==> config.mk <==
export PLATFORM = asap7
export DESIGN_NAME = avalon_mult_slave_flat
export DESIGN_NICKNAME = d
export VERILOG_FILES = /design/src/rtl/avalon_mult_pkg.sv /design/src/rtl/avalon_mult_slave_if.sv /design/src/rtl/avalon_mult_slave_mult_shift_add.sv /design/src/rtl/avalon_mult_slave.sv /design/src/flat_wrapper.sv
export SDC_FILE = /design/constraint.sdc
export NUM_CORES = 1
export LEC_CHECK = 0
export BUFFER_PORTS_ARGS = -buffer_cell BUFx3_ASAP7_75t_R
export CORE_AREA = 2.5 2.5 29.6 29.8
export CORNER = BC
export DETAILED_ROUTE_END_ITERATION = 10
export DIE_AREA = 0 0 32.1 32.3
export PLACE_DENSITY = 0.64
export SYNTH_ARGS = -nofsm -noshare
export SYNTH_HDL_FRONTEND = slang
export SYNTH_HIERARCHICAL = 1
export SYNTH_MINIMUM_KEEP_SIZE = 0
export SYNTH_SLANG_ARGS = --single-unit
==> constraint.sdc <==
# times in ps, capacitances in fF
create_clock -name clk -period 1020 [get_ports clk]
set_clock_uncertainty 15 [all_clocks]
set_input_delay 204 -clock clk [delete_from_list [all_inputs] [get_ports clk]]
set_output_delay 204 -clock clk [all_outputs]
set_load 2 [all_outputs]
==> src/rtl/avalon_mult_pkg.sv <==
// rtl/avalon_mult_pkg.sv - shared constants and types for the Avalon-MM shift-add multiplier
//
// Purpose: register map, CTRL/STATUS bit positions, engine FSM states and the
//          default ID value used by avalon_mult_slave and mult_shift_add.
// Ports:   none (package).
// Config:  AVALON_MULT_IRQ_EN is consumed by avalon_mult_slave, not here.
package avalon_mult_pkg;

  // Word addresses of the register file
  localparam int unsigned REG_OPA    = 0;
  localparam int unsigned REG_OPB    = 1;
  localparam int unsigned REG_CTRL   = 2;
  localparam int unsigned REG_STATUS = 3;
  localparam int unsigned REG_RES_LO = 4;
  localparam int unsigned REG_RES_HI = 5;
  localparam int unsigned REG_CYCLES = 6;
  localparam int unsigned REG_ID     = 7;

  // CTRL bits
  localparam int CTRL_START  = 0;
  localparam int CTRL_IRQ_EN = 1;

  // STATUS bits
  localparam int ST_BUSY = 0;
  localparam int ST_DONE = 1;
  localparam int ST_ERR  = 2;

  localparam logic [31:0] DEFAULT_ID = 32'hACCE_0001;

  typedef enum logic {
    IDLE = 1'b0,
    RUN  = 1'b1
  } state_e;

endpackage

==> src/rtl/avalon_mult_slave_if.sv <==
// rtl/avalon_mult_slave_if.sv - Avalon-MM register bus between CPU interconnect and the multiplier
//
// Purpose: bundles the Avalon-MM slave signals of avalon_mult_slave.
// Ports:   avs_address/avs_read/avs_write/avs_writedata driven by the master;
//          avs_readdata/avs_waitrequest driven by the slave.
// Config:  none.
interface avalon_mult_slave_if #(
  parameter int DATA_W = 32,
  parameter int ADDR_W = 3
) ();
  logic [ADDR_W-1:0] avs_address;
  logic              avs_read;
  logic              avs_write;
  logic [DATA_W-1:0] avs_writedata;
  logic [DATA_W-1:0] avs_readdata;
  logic              avs_waitrequest;

  modport master (
    output avs_address, avs_read, avs_write, avs_writedata,
    input  avs_readdata, avs_waitrequest
  );

  modport slave (
    input  avs_address, avs_read, avs_write, avs_writedata,
    output avs_readdata, avs_waitrequest
  );
endinterface

==> src/rtl/avalon_mult_slave_mult_shift_add.sv <==
// rtl/avalon_mult_slave_mult_shift_add.sv - iterative unsigned shift-add multiplier engine
//
// Purpose: computes opa * opb over DATA_W cycles, one multiplier bit per cycle.
// Ports:   clk, reset (sync, active-high); start (sampled only in IDLE);
//          opa/opb operands; busy (engine in RUN); done (one-cycle pulse in the
//          last RUN cycle); product (final value, valid while done=1).
// Config:  none.
module mult_shift_add
  import avalon_mult_pkg::*;
#(
  parameter int DATA_W = 32
) (
  input  logic                  clk,
  input  logic                  reset,
  input  logic                  start,
  input  logic [DATA_W-1:0]     opa,
  input  logic [DATA_W-1:0]     opb,
  output logic                  busy,
  output logic                  done,
  output logic [2*DATA_W-1:0]   product
);
  localparam int CNT_W = $clog2(DATA_W + 1);

  state_e                state_q, state_d;
  logic [2*DATA_W-1:0]   mcand_q, mcand_d;
  logic [DATA_W-1:0]     mplier_q, mplier_d;
  logic [2*DATA_W-1:0]   acc_q, acc_d;
  logic [CNT_W-1:0]      cnt_q, cnt_d;

  always_ff @(posedge clk) begin
    if (reset) begin
      state_q  <= IDLE;
      mcand_q  <= '0;
      mplier_q <= '0;
      acc_q    <= '0;
      cnt_q    <= '0;
    end else begin
      state_q  <= state_d;
      mcand_q  <= mcand_d;
      mplier_q <= mplier_d;
      acc_q    <= acc_d;
      cnt_q    <= cnt_d;
    end
  end

  always_comb begin
    state_d  = state_q;
    mcand_d  = mcand_q;
    mplier_d = mplier_q;
    acc_d    = acc_q;
    cnt_d    = cnt_q;
    done     = 1'b0;
    unique case (state_q)
      IDLE: begin
        if (start) begin
          mcand_d  = {{DATA_W{1'b0}}, opa};
          mplier_d = opb;
          acc_d    = '0;
          cnt_d    = CNT_W'(DATA_W);
          state_d  = RUN;
        end
      end
      RUN: begin
        if (mplier_q[0]) acc_d = acc_q + mcand_q;
        mcand_d  = mcand_q << 1;
        mplier_d = mplier_q >> 1;
        cnt_d    = cnt_q - 1'b1;
        // Last step: the wrapper captures the final sum in this same cycle so
        // done/result become visible together with busy dropping.
        if (cnt_q == CNT_W'(1)) begin
          done    = 1'b1;
          state_d = IDLE;
        end
      end
      default: state_d = IDLE;
    endcase
    product = acc_d;
  end

  assign busy = (state_q == RUN);

endmodule

==> src/rtl/avalon_mult_slave.sv <==
// rtl/avalon_mult_slave.sv - Avalon-MM register wrapper around the shift-add multiplier
//
// Purpose: register file (OPA, OPB, CTRL, STATUS, RES_LO, RES_HI, CYCLES, ID),
//          start/error policy and read stalling of result reads while busy.
// Ports:   clk, reset (sync, active-high); avs (avalon_mult_slave_if.slave);
//          irq (only with AVALON_MULT_IRQ_EN) = registered done & irq_en.
// Config:  `define AVALON_MULT_IRQ_EN to add the irq output.
module avalon_mult_slave
  import avalon_mult_pkg::*;
#(
  parameter int                DATA_W   = 32,
  parameter int                ADDR_W   = 3,
  parameter logic [DATA_W-1:0] ID_VALUE = DATA_W'(DEFAULT_ID)
) (
  input  logic                 clk,
  input  logic                 reset,
  avalon_mult_slave_if.slave   avs
`ifdef AVALON_MULT_IRQ_EN
  ,
  output logic                 irq
`endif
);
  logic [DATA_W-1:0]   opa_q, opa_d, opb_q, opb_d, cycles_q, cycles_d;
  logic [2*DATA_W-1:0] res_q, res_d;
  logic                irq_en_q, irq_en_d, done_q, done_d, err_q, err_d;

  logic                start_req, eng_busy, eng_done;
  logic [2*DATA_W-1:0] eng_product;
  logic [DATA_W-1:0]   rdata;
  int unsigned         reg_idx;
  logic                wr, rd;

  mult_shift_add #(.DATA_W(DATA_W)) u_engine (
    .clk     (clk),
    .reset   (reset),
    .start   (start_req),
    .opa     (opa_q),
    .opb     (opb_q),
    .busy    (eng_busy),
    .done    (eng_done),
    .product (eng_product)
  );

  always_ff @(posedge clk) begin
    if (reset) begin
      opa_q    <= '0;
      opb_q    <= '0;
      cycles_q <= '0;
      res_q    <= '0;
      irq_en_q <= 1'b0;
      done_q   <= 1'b0;
      err_q    <= 1'b0;
    end else begin
      opa_q    <= opa_d;
      opb_q    <= opb_d;
      cycles_q <= cycles_d;
      res_q    <= res_d;
      irq_en_q <= irq_en_d;
      done_q   <= done_d;
      err_q    <= err_d;
    end
  end

  assign reg_idx = 32'(avs.avs_address);
  assign wr      = avs.avs_write;
  // A simultaneous read+write is treated as a write only.
  assign rd      = avs.avs_read && !avs.avs_write;

  always_comb begin
    opa_d     = opa_q;
    opb_d     = opb_q;
    cycles_d  = cycles_q;
    res_d     = res_q;
    irq_en_d  = irq_en_q;
    done_d    = done_q;
    err_d     = err_q;
    start_req = 1'b0;
    if (wr) begin
      case (reg_idx)
        REG_OPA: if (eng_busy) err_d = 1'b1; else opa_d = avs.avs_writedata;
        REG_OPB: if (eng_busy) err_d = 1'b1; else opb_d = avs.avs_writedata;
        REG_CTRL: begin
          irq_en_d = avs.avs_writedata[CTRL_IRQ_EN];
          if (avs.avs_writedata[CTRL_START]) begin
            if (eng_busy) err_d = 1'b1;
            else          start_req = 1'b1;
          end
        end
        REG_STATUS: begin
          if (avs.avs_writedata[ST_DONE]) done_d = 1'b0;
          if (avs.avs_writedata[ST_ERR])  err_d  = 1'b0;
        end
        default: ;
      endcase
    end
    // Completion overrides a done-clear arriving in the same cycle.
    if (eng_done) begin
      res_d    = eng_product;
      done_d   = 1'b1;
      cycles_d = cycles_q + 1'b1;
    end
  end

  always_comb begin
    rdata = '0;
    if (!reset) begin
      case (reg_idx)
        REG_OPA:    rdata = opa_q;
        REG_OPB:    rdata = opb_q;
        REG_CTRL:   rdata[CTRL_IRQ_EN] = irq_en_q;
        REG_STATUS: begin
          rdata[ST_BUSY] = eng_busy;
          rdata[ST_DONE] = done_q;
          rdata[ST_ERR]  = err_q;
        end
        REG_RES_LO: rdata = res_q[DATA_W-1:0];
        REG_RES_HI: rdata = res_q[2*DATA_W-1:DATA_W];
        REG_CYCLES: rdata = cycles_q;
        REG_ID:     rdata = ID_VALUE;
        default:    rdata = '0;
      endcase
    end
  end

  assign avs.avs_readdata    = rdata;
  // Gated by reset so an aborted operation releases the bus in the reset cycle.
  assign avs.avs_waitrequest = !reset && rd && eng_busy &&
                               (reg_idx == REG_RES_LO || reg_idx == REG_RES_HI);

`ifdef AVALON_MULT_IRQ_EN
  logic irq_q, irq_d;
  assign irq_d = done_q & irq_en_q;
  always_ff @(posedge clk) begin
    if (reset) irq_q <= 1'b0;
    else       irq_q <= irq_d;
  end
  assign irq = irq_q;
`endif

endmodule

==> src/flat_wrapper.sv <==
// flat-port wrapper written by rule: the top's interface ports become plain ports
module avalon_mult_slave_flat import avalon_mult_pkg::*;
#(
  parameter int                DATA_W   = 32,
  parameter int                ADDR_W   = 3,
  parameter logic [DATA_W-1:0] ID_VALUE = DATA_W'(DEFAULT_ID)
)
  (clk, reset, avs_avs_address, avs_avs_read, avs_avs_write, avs_avs_writedata, avs_avs_readdata, avs_avs_waitrequest);
  avalon_mult_slave_if #(.DATA_W(DATA_W), .ADDR_W(ADDR_W)) avs_i ();
  input  logic clk;
  input  logic reset;
  input wire logic [$bits(avs_i.avs_address)-1:0] avs_avs_address;
  input wire logic [$bits(avs_i.avs_read)-1:0] avs_avs_read;
  input wire logic [$bits(avs_i.avs_write)-1:0] avs_avs_write;
  input wire logic [$bits(avs_i.avs_writedata)-1:0] avs_avs_writedata;
  output wire logic [$bits(avs_i.avs_readdata)-1:0] avs_avs_readdata;
  output wire logic [$bits(avs_i.avs_waitrequest)-1:0] avs_avs_waitrequest;
  assign avs_i.avs_address = avs_avs_address;
  assign avs_i.avs_read = avs_avs_read;
  assign avs_i.avs_write = avs_avs_write;
  assign avs_i.avs_writedata = avs_avs_writedata;
  assign avs_avs_readdata = avs_i.avs_readdata;
  assign avs_avs_waitrequest = avs_i.avs_waitrequest;
  avalon_mult_slave #(.DATA_W(DATA_W), .ADDR_W(ADDR_W), .ID_VALUE(ID_VALUE)) u_core (.clk(clk), .reset(reset), .avs(avs_i));
endmodule
==> results of run 1 <==
## metrics by stage
stage / setup WS, ps / power [mW] / hold WS [ps] / utilization / instance area, um2
after CTS: 257 / 1.02 / 22.0 / 0.499 / 365
after floorplan: 449 / 0.586 / 23.2 / - / 362
after global routing: 235 / 1.03 / 22.9 / 0.501 / 366
after detailed placement: 258 / 0.600 / 24.6 / 0.487 / 356
final: 243 / 1.02 / 21.8 / 0.501 / 366
after global placement: 265 / 0.599 / 25.3 / 0.487 / 356
## cell usage after synthesis, types with 14 or more instances
master,n
OR3x1,169
BUFx3,35
NAND3x1,14
BUFx2,245
OA211x2,239
OR5x1,20
AOI211x1,92
OR2x2,82
XNOR2x2,45
NOR2x1,127
OR4x1,52
OA21x2,114
AO21x1,109
OAI22x1,20
AOI21x1,51
MAJx2,29
AND4x1,62
AND3x1,113
AO32x1,19
INVx1,173
AND2x2,149
OA22x2,29
DFFHQNx1,330
OA31x2,33
OAI21x1,77
XOR2x2,91
NAND2x1,316
## worst min path at each step
| stage | startpoint | endpoint | slack, ps | depth (start not counted) |
|---|---|---|---|---|
| finish | u_core/u_engine/mplier_q[1] | u_core/u_engine/mplier_q[0] | 22 | 1 |
| global route | u_core/u_engine/mplier_q[29] | u_core/u_engine/mplier_q[28] | 23 | 1 |
| CTS | u_core/u_engine/mplier_q[22] | u_core/u_engine/mplier_q[21] | 22 | 1 |
| detailed placement | u_core/err_q | u_core/err_q | 25 | 1 |
| global placement | u_core/u_engine/mplier_q[27] | u_core/u_engine/mplier_q[26] | 25 | 1 |
| floorplan | u_core/err_q | u_core/err_q | 23 | 1 |
## power by group through the flow
| stage | Combinational (mW) | Sequential [mW] | Clock, mW |
|---|---|---|---|
| floorplan | 0.0679 | 0.519 | 0 |
| global placement | 0.0753 | 0.524 | 0 |
| detailed placement | 0.0758 | 0.524 | 0 |
| CTS | 0.0761 | 0.508 | 0.432 |
| global route | 0.0798 | 0.507 | 0.446 |
| finish | 0.0773 | 0.508 | 0.430 |
## worst max-delay path, delay by kind of cell
family / cells / cell delay, ps
buffers and inverters: 3 / 120
AND/OR/NAND/NOR: 1 / 120
AO/OA/AOI/OAI: 3 / 84
## layer usage
layer | global-route usage | routed length, um | share of wire
M7 | 0 | 0 | 0
M6 | 0 | 0 | 0
M5 | 0.0182 | 230 | 0.024
M4 | 0.0197 | 831 | 0.085
M3 | 0.225 | 4860 | 0.50
M2 | 0.253 | 3860 | 0.39
## kinds of logic (layout without fill, tap and decap cells)
family                   after synthesis  after routing  share of synthesized area
buffers and inverters                460            298                     0.0811
AO/OA/AOI/OAI                        834            834                      0.292
XOR/XNOR                             140            140                     0.0621
adder cells (fa/ha/maj)               30             30                     0.0111
AND/OR/NAND/NOR                     1133           1133                      0.288
flip-flops                           330            330                      0.266
## final cells by class
cell class,instances,area [um2],area share
clock buffer,33,8.69,0.0238
clock inverter,3,0.350,0.000957
inverter,173,7.70,0.0210
multi-input combinational,2137,237,0.647
sequential,330,96.3,0.263
tap,251,7.32,0.0200
timing repair buffer,89,8.78,0.0240
## flip-flops by register name, summed over array words and instances, names as in the netlist, 6 cells and up
signal                    count
u_core/u_engine/acc_q        64
u_core/cycles_q              32
u_core/opa_q                 32
u_core/u_engine/mcand_q      64
u_core/u_engine/mplier_q     32
u_core/opb_q                 32
u_core/res_q                 64
u_core/u_engine/cnt_q         6
==> results.txt, run 1 <==
# H-tree levels - 1
Pint - 0.768 mW
Cell count after placement - 2977
Final HPWL DP - 7.21 mm
Placer Congestion - 0.614
Most frequent cells in the layout - DFFHQNx1, NAND2x1, OA211x2, INVx1, OR3x1
DRT antenna net count - 0
Clock tree root driver cell - BUFx8
Commonest non-fill, non-tap cell in the layout - DFFHQNx1
First-pass GRT wire length - 14.2 mm
Vias - 27113
DR pass1 iterations - 4
Async set-or-reset flop fraction in the synthesized netlist - 0
Slowest CP cell - OR3x1
ANT cells - 0
CP Capture Type - primary output
Clk slew on worst S/H paths - 14 ps
Minimum clock period - 777 ps
Chip Height - 32.3 um
Latest clock arrival within the worst-skew pair - 73 ps
Worst min path class - reg -> reg
Post-Syn Instances - 2927
TritonCTS Sinks - 330
Yosys top cell area share - 0.266
Starting Density - 0.496
Final slew viol count - 0
Power Density - 2780 nW/um2
Leak Pwr - 245 nW
Switch share - 0.243
Total gr overflow - 0
Unrepaired setup endpoints after global routing - false
DRC - 0
Fraction of layout cells with a size suffix above 1 - 0.354
Worst Setup EP - avs_avs_readdata[23]
Synth cell types - 48
IO Port Bufs - 71
# rows - 100
Finished Layout Cells - 3016
Period utilization - 0.762
Crit. Startpoint - avs_avs_address[2]
CTS Buf Count - 20
Number of vias per cell - 8.99
Largest net degree at the start of global routing - 126
Post-synth net total - 2967
Measured slew at the worst slew-check pin - 293 ps
Worst EP required - 801 ps
Ys Warns - 34
Top_reg_cell synth - DFFHQNx1
R2R Path End - u_core/cycles_q[18]
Comb power frac - 0.076
CP Cell Sequence - BUFx3 > INVx1 > OR3x1 > OA22x2 > OA211x2 > AOI21x1 > BUFx3
Synthesized area - 362 um2
Status - completed
Fmax - 1290 MHz
Data arrival, critical path - 558 ps
Detailed Route WL - 9.78 mm
Worst R2R Setup Slack - 467 ps
Crit path kind - in -> out
TNS Setup - 0 ps
Hold Buf Count CTS - 0
Sequential fraction of the synthesis area - 0.266
Total Die Area - 1040 um2
Area grow syn2layout - 0.978%
Detailed Route Iter0 Violations - 716
Final number of setup-violating endpoints - 0
Maxcap violations - 0
Register share of total power - 0.500
Post_cts resized - 0
DR WL/cell - 3.24 um
Top post-synthesis cells by area - DFFHQNx1, OA211x2, NAND2x1, BUFx2, AOI211x1
Max clock buf depth - 3
GRT Total Usage - 0.107
Top cell type by total area after synthesis - DFFHQNx1
Worst slew margin - 0.0858
Worst R2R Path Depth - 8
Worst path max stage delay - 120 ps
Endpoints failing hold - 0
Vias in the first global route - 23423
Clock Power Share - 0.424
Fill count - 3707
Most used cell, CP - BUFx3
Crit path max fanout - 33
VDD IR max - 2.80 mV
Post-Syn Area per Cell - 0.124 um2
Post-CTS Setup Repair Bufs - 0
Die width - 32.1 um
CORE AREA - 730 um2
Reg2reg start - u_core/u_engine/busy
CTS tree - built
Yosys reg bits - 330
Sw power - 0.247 mW
Boundary Pins - 72
NumNets Final - 2791
Startpoint types - input pin
Note: power is estimated with default switching activity, not from simulation.
==> inputs of run 2 (changes only) <==
==> constraint.sdc (replaced) <==
# times in ps, capacitances in fF
create_clock -name clk -period 725 [get_ports clk]
set_clock_uncertainty 15 [all_clocks]
set_input_delay 145 -clock clk [delete_from_list [all_inputs] [get_ports clk]]
set_output_delay 145 -clock clk [all_outputs]
set_load 2 [all_outputs]
==> results.txt, run 2 (same netlist as run 1, synthesis figures left out) <==
R2R Path End - u_core/res_q[39] (was u_core/cycles_q[18])
Worst min path class - reg -> reg (unchanged)
Worst path max stage delay - 79 ps (was 120 ps)
Maxcap violations - 0 (unchanged)
TNS Setup - 0 ps (unchanged)
Crit path max fanout - 23 (was 33)
Unrepaired setup endpoints after global routing - false (unchanged)
DRC - 0 (unchanged)
Vias - 27050 (was 27113)
Max clock buf depth - 3 (unchanged)
CORE AREA - 730 um2 (unchanged)
Area grow syn2layout - 0.837% (was 0.978%)
Power Density - 3790 nW/um2 (was 2780 nW/um2)
Measured slew at the worst slew-check pin - 334 ps (was 293 ps)
TritonCTS Sinks - 330 (unchanged)
Starting Density - 0.496 (unchanged)
Total gr overflow - 0 (unchanged)
Fill count - 3672 (was 3707)
Slowest CP cell - OR3x1 (unchanged)
Multi-input combinational cell area - 237 um2 (unchanged)
CTS Buf Count - 20 (unchanged)
GRT Total Usage - 0.107 (about the same)
Endpoints failing hold - 0 (unchanged)
Most used cell, CP - BUFx3 (unchanged)
Worst slew margin - -0.0435 (was 0.0858)
Crit. Startpoint - avs_avs_address[1] (was avs_avs_address[2])
CP Cell Sequence - BUFx3 > INVx1 > OR3x1 > OA22x2 > OA211x2 > AOI21x1 > BUFx3 (unchanged)
Final slew viol count - 46 (was 0)
Data arrival, critical path - 397 ps (was 558 ps)
Startpoint types - input pin (unchanged)
Vias in the first global route - 23280 (was 23423)
ANT cells - 0 (unchanged)
Period utilization - 0.768
Worst R2R Setup Slack - 252 ps (was 467 ps)
NumNets Final - 2793 (was 2791)
Detailed Route WL - 9.80 mm (was 9.78 mm)
IO Port Bufs - 71 (unchanged)
Post-CTS Setup Repair Bufs - 0 (unchanged)
Reg2reg start - u_core/u_engine/busy (unchanged)
Worst R2R Path Depth - 9 (was 8)
Hold Buf Count CTS - 0 (unchanged)
Failing checks - slew limit
# rows - 100 (unchanged)
Clock tree root driver cell - BUFx8 (unchanged)
VDD IR max - 4.61 mV (was 2.80 mV)
Detailed Route Iter0 Violations - 916 (was 716)
Delay-heaviest family, CP - buffers and inverters (was simple AND/OR/NAND/NOR gates)
Clk slew on worst S/H paths - 18 ps (was 14 ps)
Latest clock arrival within the worst-skew pair - 78 ps (was 73 ps)
Worst EP required - 565 ps (was 801 ps)
DR pass1 iterations - 4 (unchanged)
Largest net degree at the start of global routing - 122 (was 126)
Critical path buffers and inverters - 3 (unchanged)
DR WL/cell - 3.25 um (was 3.24 um)
Crit path kind - in -> out (unchanged)
Number of vias per cell - 8.96 (was 8.99)
Fraction of layout cells with a size suffix above 1 - 0.355 (was 0.354)
Worst Setup EP - avs_avs_readdata[29] (was avs_avs_readdata[23])
Die width - 32.1 um (unchanged)
Final HPWL DP - 7.24 mm (was 7.21 mm)
Biggest regs - u_core/res_q x64, u_core/u_engine/acc_q x64, u_core/u_engine/mcand_q x64 (unchanged)
Register Area - 96.3 um2 (unchanged)
Commonest non-fill, non-tap cell in the layout - DFFHQNx1 (unchanged)
Cell count after placement - 2982 (was 2977)
Most frequent cells in the layout - DFFHQNx1, NAND2x1, OA211x2, INVx1, OR3x1 (unchanged)
DRT antenna net count - 0 (unchanged)
Placer Congestion - 0.603 (was 0.614)
Leak Pwr - 243 nW (was 245 nW)
# H-tree levels - 1 (unchanged)
Final number of setup-violating endpoints - 0 (unchanged)
Post_cts resized - 0 (unchanged)
First-pass GRT wire length - 14.2 mm (about the same)
Total Die Area - 1040 um2 (unchanged)
Status - finished, violations left (was completed)
CP Capture Type - primary output (unchanged)
Finished Layout Cells - 3018 (was 3016)
Boundary Pins - 72 (unchanged)
Critical path depth - 7 (unchanged)
Chip Height - 32.3 um (unchanged)
CTS tree - built (unchanged)
Fmax - 1790 MHz
Minimum clock period - 557 ps
[run 2: changes by cell type in the layout (fill, tap and decap cells not counted), moves of 2 or more]
cell / delta
BUFx16f: -4
BUFx24: -2
BUFx3: +5
BUFx4f: -4
CKINVDCx5p33: +2
CKINVDCx8: +2
INVx3: +2
INVx5: -2
INVx6: +2
[run 2: worst min path at each step]
stage               slack, ps                           end                          from  cells after the start
floorplan                  23                  u_core/err_q                  u_core/err_q                      1
global placement           25  u_core/u_engine/mplier_q[15]  u_core/u_engine/mplier_q[16]                      1
detailed placement         25                  u_core/err_q                  u_core/err_q                      1
CTS                        19  u_core/u_engine/mplier_q[29]  u_core/u_engine/mplier_q[30]                      1
global route               20  u_core/u_engine/mplier_q[15]  u_core/u_engine/mplier_q[16]                      1
finish                     20   u_core/u_engine/mplier_q[7]   u_core/u_engine/mplier_q[8]                      1
[run 2: layout make-up]
| type | instances | share of cell area |
|---|---|---|
| Multi-Input combinational cell | 2137 | 0.648 |
| Timing Repair Buffer | 91 | 0.0226 |
| Clock inverter | 10 | 0.00599 |
| Clock buffer | 26 | 0.0188 |
| Sequential cell | 330 | 0.264 |
| Inverter | 173 | 0.0211 |
| Tap cell | 251 | 0.0200 |
[run 2: through the flow]
step	hold slack (ps)	util	area [um2]	worst slack, ps	power (mW)
floorplan	23.2	-	362	272	0.825
global placement	25.2	0.488	356	180	0.843
detailed placement	24.8	0.488	356	177	0.844
CTS	19.3	0.500	365	176	1.39
global route	19.9	0.500	365	167	1.41
finish	19.7	0.500	365	168	1.39
[run 2: power breakdown]
group          switching (mW)  internal, mW
Combinational          0.0638        0.0440
Clock                   0.284         0.279
Sequential             0.0154         0.699
Total                   0.363          1.02
[run 2: layer usage]
metal  routed length, um  vias to the layer above  GRT usage  part of all wire
M5                   315                        0     0.0228             0.032
M1                     -                     9999          -                 -
M4                   856                      132     0.0221             0.087
M2                  3730                    15297      0.247              0.38
M6                     0                        0          0                 0
M3                  4890                     1622      0.226              0.50
M7                     0                        -          0                 0
==> inputs of run 3 (changes only) <==
--- a/config.mk
+++ b/config.mk
@@ -5,12 +5,13 @@
 export SDC_FILE = /design/constraint.sdc
 export NUM_CORES = 1
 export LEC_CHECK = 0
+export ABC_AREA = 1
 export BUFFER_PORTS_ARGS = -buffer_cell BUFx3_ASAP7_75t_R
-export CORE_AREA = 2.5 2.5 29.6 29.8
+export CORE_AREA = 2.5 2.5 29.8 30
 export CORNER = BC
 export DETAILED_ROUTE_END_ITERATION = 10
-export DIE_AREA = 0 0 32.1 32.3
-export PLACE_DENSITY = 0.64
+export DIE_AREA = 0 0 32.3 32.5
+export PLACE_DENSITY = 0.66
 export SYNTH_ARGS = -nofsm -noshare
 export SYNTH_HDL_FRONTEND = slang
 export SYNTH_HIERARCHICAL = 1
==> constraint.sdc (replaced) <==
# times in ps, capacitances in fF
create_clock -name clk -period 460 [get_ports clk]
set_clock_uncertainty 15 [all_clocks]
set_input_delay 92 -clock clk [delete_from_list [all_inputs] [get_ports clk]]
set_output_delay 92 -clock clk [all_outputs]
set_load 2 [all_outputs]
==> results.txt, run 3 <==
Status - completed (was finished, violations left)
Maxcap violations - 0 (unchanged)
Power Density - 5680 nW/um2 (was 3790 nW/um2)
TritonCTS Sinks - 330 (unchanged)
VDD IR max - 4.26 mV (was 4.61 mV)
Yosys top cell area share - 0.261 (was 0.266)
Total Die Area - 1050 um2 (was 1040 um2)
Most common library cells after synthesis - INVx1, OA21x2, DFFHQNx1 (was DFFHQNx1, NAND2x1, BUFx2)
TNS Setup - 0 ps (unchanged)
Worst slew margin - 0.287 (was -0.0435)
Largest net degree at the start of global routing - 125 (was 122)
DRT antenna net count - 0 (unchanged)
Fmax - 2500 MHz
ANT cells - 0 (unchanged)
Biggest regs - u_core/res_q x64, u_core/u_engine/acc_q x64, u_core/u_engine/mcand_q x64 (unchanged)
Starting Density - 0.496 (about the same)
Clk slew on worst S/H paths - 17 ps (was 18 ps)
Detailed Route Iter0 Violations - 494 (was 916)
DR WL/cell - 2.79 um (was 3.25 um)
Ys Warns - 34 (unchanged)
CP Cell Sequence - BUFx3 > INVx3 > OA31x2 > BUFx3 (was BUFx3 > INVx1 > OR3x1 > OA22x2 > OA211x2 > AOI21x1 > BUFx3)
Post-synthesis simple-gate area fraction - 0.241 (was 0.288)
Total gr overflow - 0 (unchanged)
Register Area - 96.2 um2 (was 96.3 um2)
Period utilization - 0.869
Critical path buffers and inverters - 3 (unchanged)
# H-tree levels - 1 (unchanged)
CTS tree - built (unchanged)
Most frequent cells in the layout - INVx1, OA21x2, DFFHQNx1, NAND2x1, OAI21x1 (was DFFHQNx1, NAND2x1, OA211x2, INVx1, OR3x1)
Startpoint types - input pin (unchanged)
Fraction of layout cells with a size suffix above 1 - 0.302 (was 0.355)
Leak Pwr - 256 nW (was 243 nW)
Minimum clock period - 400 ps
Slowest CP cell - INVx3 (was OR3x1)
Crit path max fanout - 56 (was 23)
Die width - 32.3 um (was 32.1 um)
Final HPWL DP - 7.49 mm (was 7.24 mm)
Top post-synthesis cells by area - DFFHQNx1, OA21x2, OAI21x1, NAND2x1, AOI21x1 (was DFFHQNx1, OA211x2, NAND2x1, BUFx2, AOI211x1)
Worst EP required - 353 ps (was 565 ps)
Synthesized area - 368 um2 (was 362 um2)
CTS Buf Count - 20 (unchanged)
Post-synth net total - 3191 (was 2967)
Yosys reg bits - 330 (unchanged)
GRT Total Usage - 0.104 (was 0.107)
First-pass GRT wire length - 13.9 mm (was 14.2 mm)
Chip Height - 32.5 um (was 32.3 um)
DRC - 0 (unchanged)
# rows - 101 (was 100)
Worst path max stage delay - 58 ps (was 79 ps)
Hold Buf Count CTS - 0 (unchanged)
Vias - 26463 (was 27050)
Multi-input combinational cell area - 236 um2 (was 237 um2)
Crit path kind - in -> out (unchanged)
Post-Syn Instances - 3151 (was 2927)
Post-CTS Setup Repair Bufs - 0 (unchanged)
Max clock buf depth - 3 (unchanged)
Clock tree root driver cell - BUFx8 (unchanged)
CORE AREA - 742 um2 (was 730 um2)
Most common cell in the netlist - INVx1 (was DFFHQNx1)
Final number of setup-violating endpoints - 0 (unchanged)
Top_reg_cell synth - DFFHQNx1 (unchanged)
Main combinational cell family by area after synthesis - compound AO/OA/AOI/OAI gates (unchanged)
Data arrival, critical path - 293 ps (was 397 ps)
NumNets Final - 3153 (was 2793)
Final Power - 2.17 mW (was 1.39 mW)
Compound-gate portion of the synthesized area - 0.347 (was 0.292)
Number of vias per cell - 7.83 (was 8.96)
CP Capture Type - primary output (unchanged)
Post-synthesis adder-cell area fraction - 0.00661 (was 0.0111)
Final slew viol count - 0 (was 46)
Vias in the first global route - 23521 (was 23280)
Fill count - 3911 (was 3672)
Post_cts resized - 0 (unchanged)
Placer Congestion - 0.640 (was 0.603)
Latest clock arrival within the worst-skew pair - 75 ps (was 78 ps)
XOR/XNOR Fraction of Synth Area - 0.0460 (was 0.0621)
IO Port Bufs - 71 (unchanged)
Commonest non-fill, non-tap cell in the layout - INVx1 (was DFFHQNx1)
Detailed Route WL - 9.42 mm (was 9.80 mm)
Top cell type by total area after synthesis - DFFHQNx1 (unchanged)
Most used cell, CP - BUFx3 (unchanged)
Post-Syn Area per Cell - 0.117 um2 (was 0.124 um2)
Async set-or-reset flop fraction in the synthesized netlist - 0 (unchanged)
Synth cell types - 45 (was 48)
Boundary Pins - 72 (unchanged)
Area grow syn2layout - 3.51% (was 0.837%)
Measured slew at the worst slew-check pin - 228 ps (was 334 ps)
Sequential fraction of the synthesis area - 0.261 (was 0.266)
Delay-heaviest family, CP - buffers and inverters (unchanged)
DR pass1 iterations - 4 (unchanged)
Core Util, Final - 0.513 (was 0.500)
Worst min path class - in -> reg (was reg -> reg)
Endpoints failing hold - 0 (unchanged)
Unrepaired setup endpoints after global routing - false (unchanged)
## run 3: layout make-up
| class | instances | share of cell area |
|---|---|---|
| clock buffer | 28 | 0.0202 |
| timing repair buffer | 100 | 0.0239 |
| multi-input combinational | 2151 | 0.620 |
| inverter | 510 | 0.0601 |
| sequential | 330 | 0.253 |
| tap | 253 | 0.0194 |
| clock inverter | 8 | 0.00402 |
## run 3: cell families (layout without fill, tap and decap cells)
| family | after synthesis | in the layout |
|---|---|---|
| buf+inv | 670 | 646 |
| fa+ha+maj | 18 | 18 |
| flops | 330 | 330 |
| compound gates | 1120 | 1120 |
| xor+xnor | 104 | 104 |
| simple gates | 909 | 909 |
## run 3: path summary, 6_finish.rpt
kind | cells after the start | start | endpoint | slack (ps)
setup / recovery | 4 | reset | avs_avs_readdata[23] | 60
hold / removal | 2 | avs_avs_writedata[1] | u_core/irq_en_q | 23
setup reg to reg | 14 | u_core/u_engine/mcand_q[1] | u_core/res_q[56] | 108
hold reg to reg | 2 | u_core/done_q | u_core/done_q | 31
## run 3: metrics by stage
stage,cells,instance area [um2],hold WS (ps),setup WS (ps)
floorplan,3151,368,29.0,129
global placement,3344,372,30.6,70.0
detailed placement,3344,372,30.6,71.4
CTS,3380,381,20.0,71.9
global route,3380,381,18.4,57.7
finish,3380,381,23.5,60.4
## run 3: worst register-to-register path: stages, from the launching register on
cell,delay (ps)
DFFHQNx1,52
INVx1,24
FAx1,29
INVx1,20
NAND2x1,18
OAI21x1,17
AOI21x1,27
NOR2x1,18
OAI21x1,26
NOR2x1,16
NOR2x1,17
AND2x2,20
OAI21x1,10
NAND2x1,15
OA21x2,20
## run 3: layer usage
metal	GRT usage	wire (um)	vias up
M4	0.0179	809	141
M3	0.221	4760	1414
M7	0	0	-
M6	0	0	0
M5	0.0187	262	0
M2	0.243	3580	14784
M1	-	-	10124
## run 3: where the power goes
part           switching, mW  total [mW]  internal [mW]
Sequential           0.00405        1.10           1.09
Combinational         0.0813       0.128         0.0470
Clock                  0.445       0.940          0.495
Total                  0.531        2.17           1.63
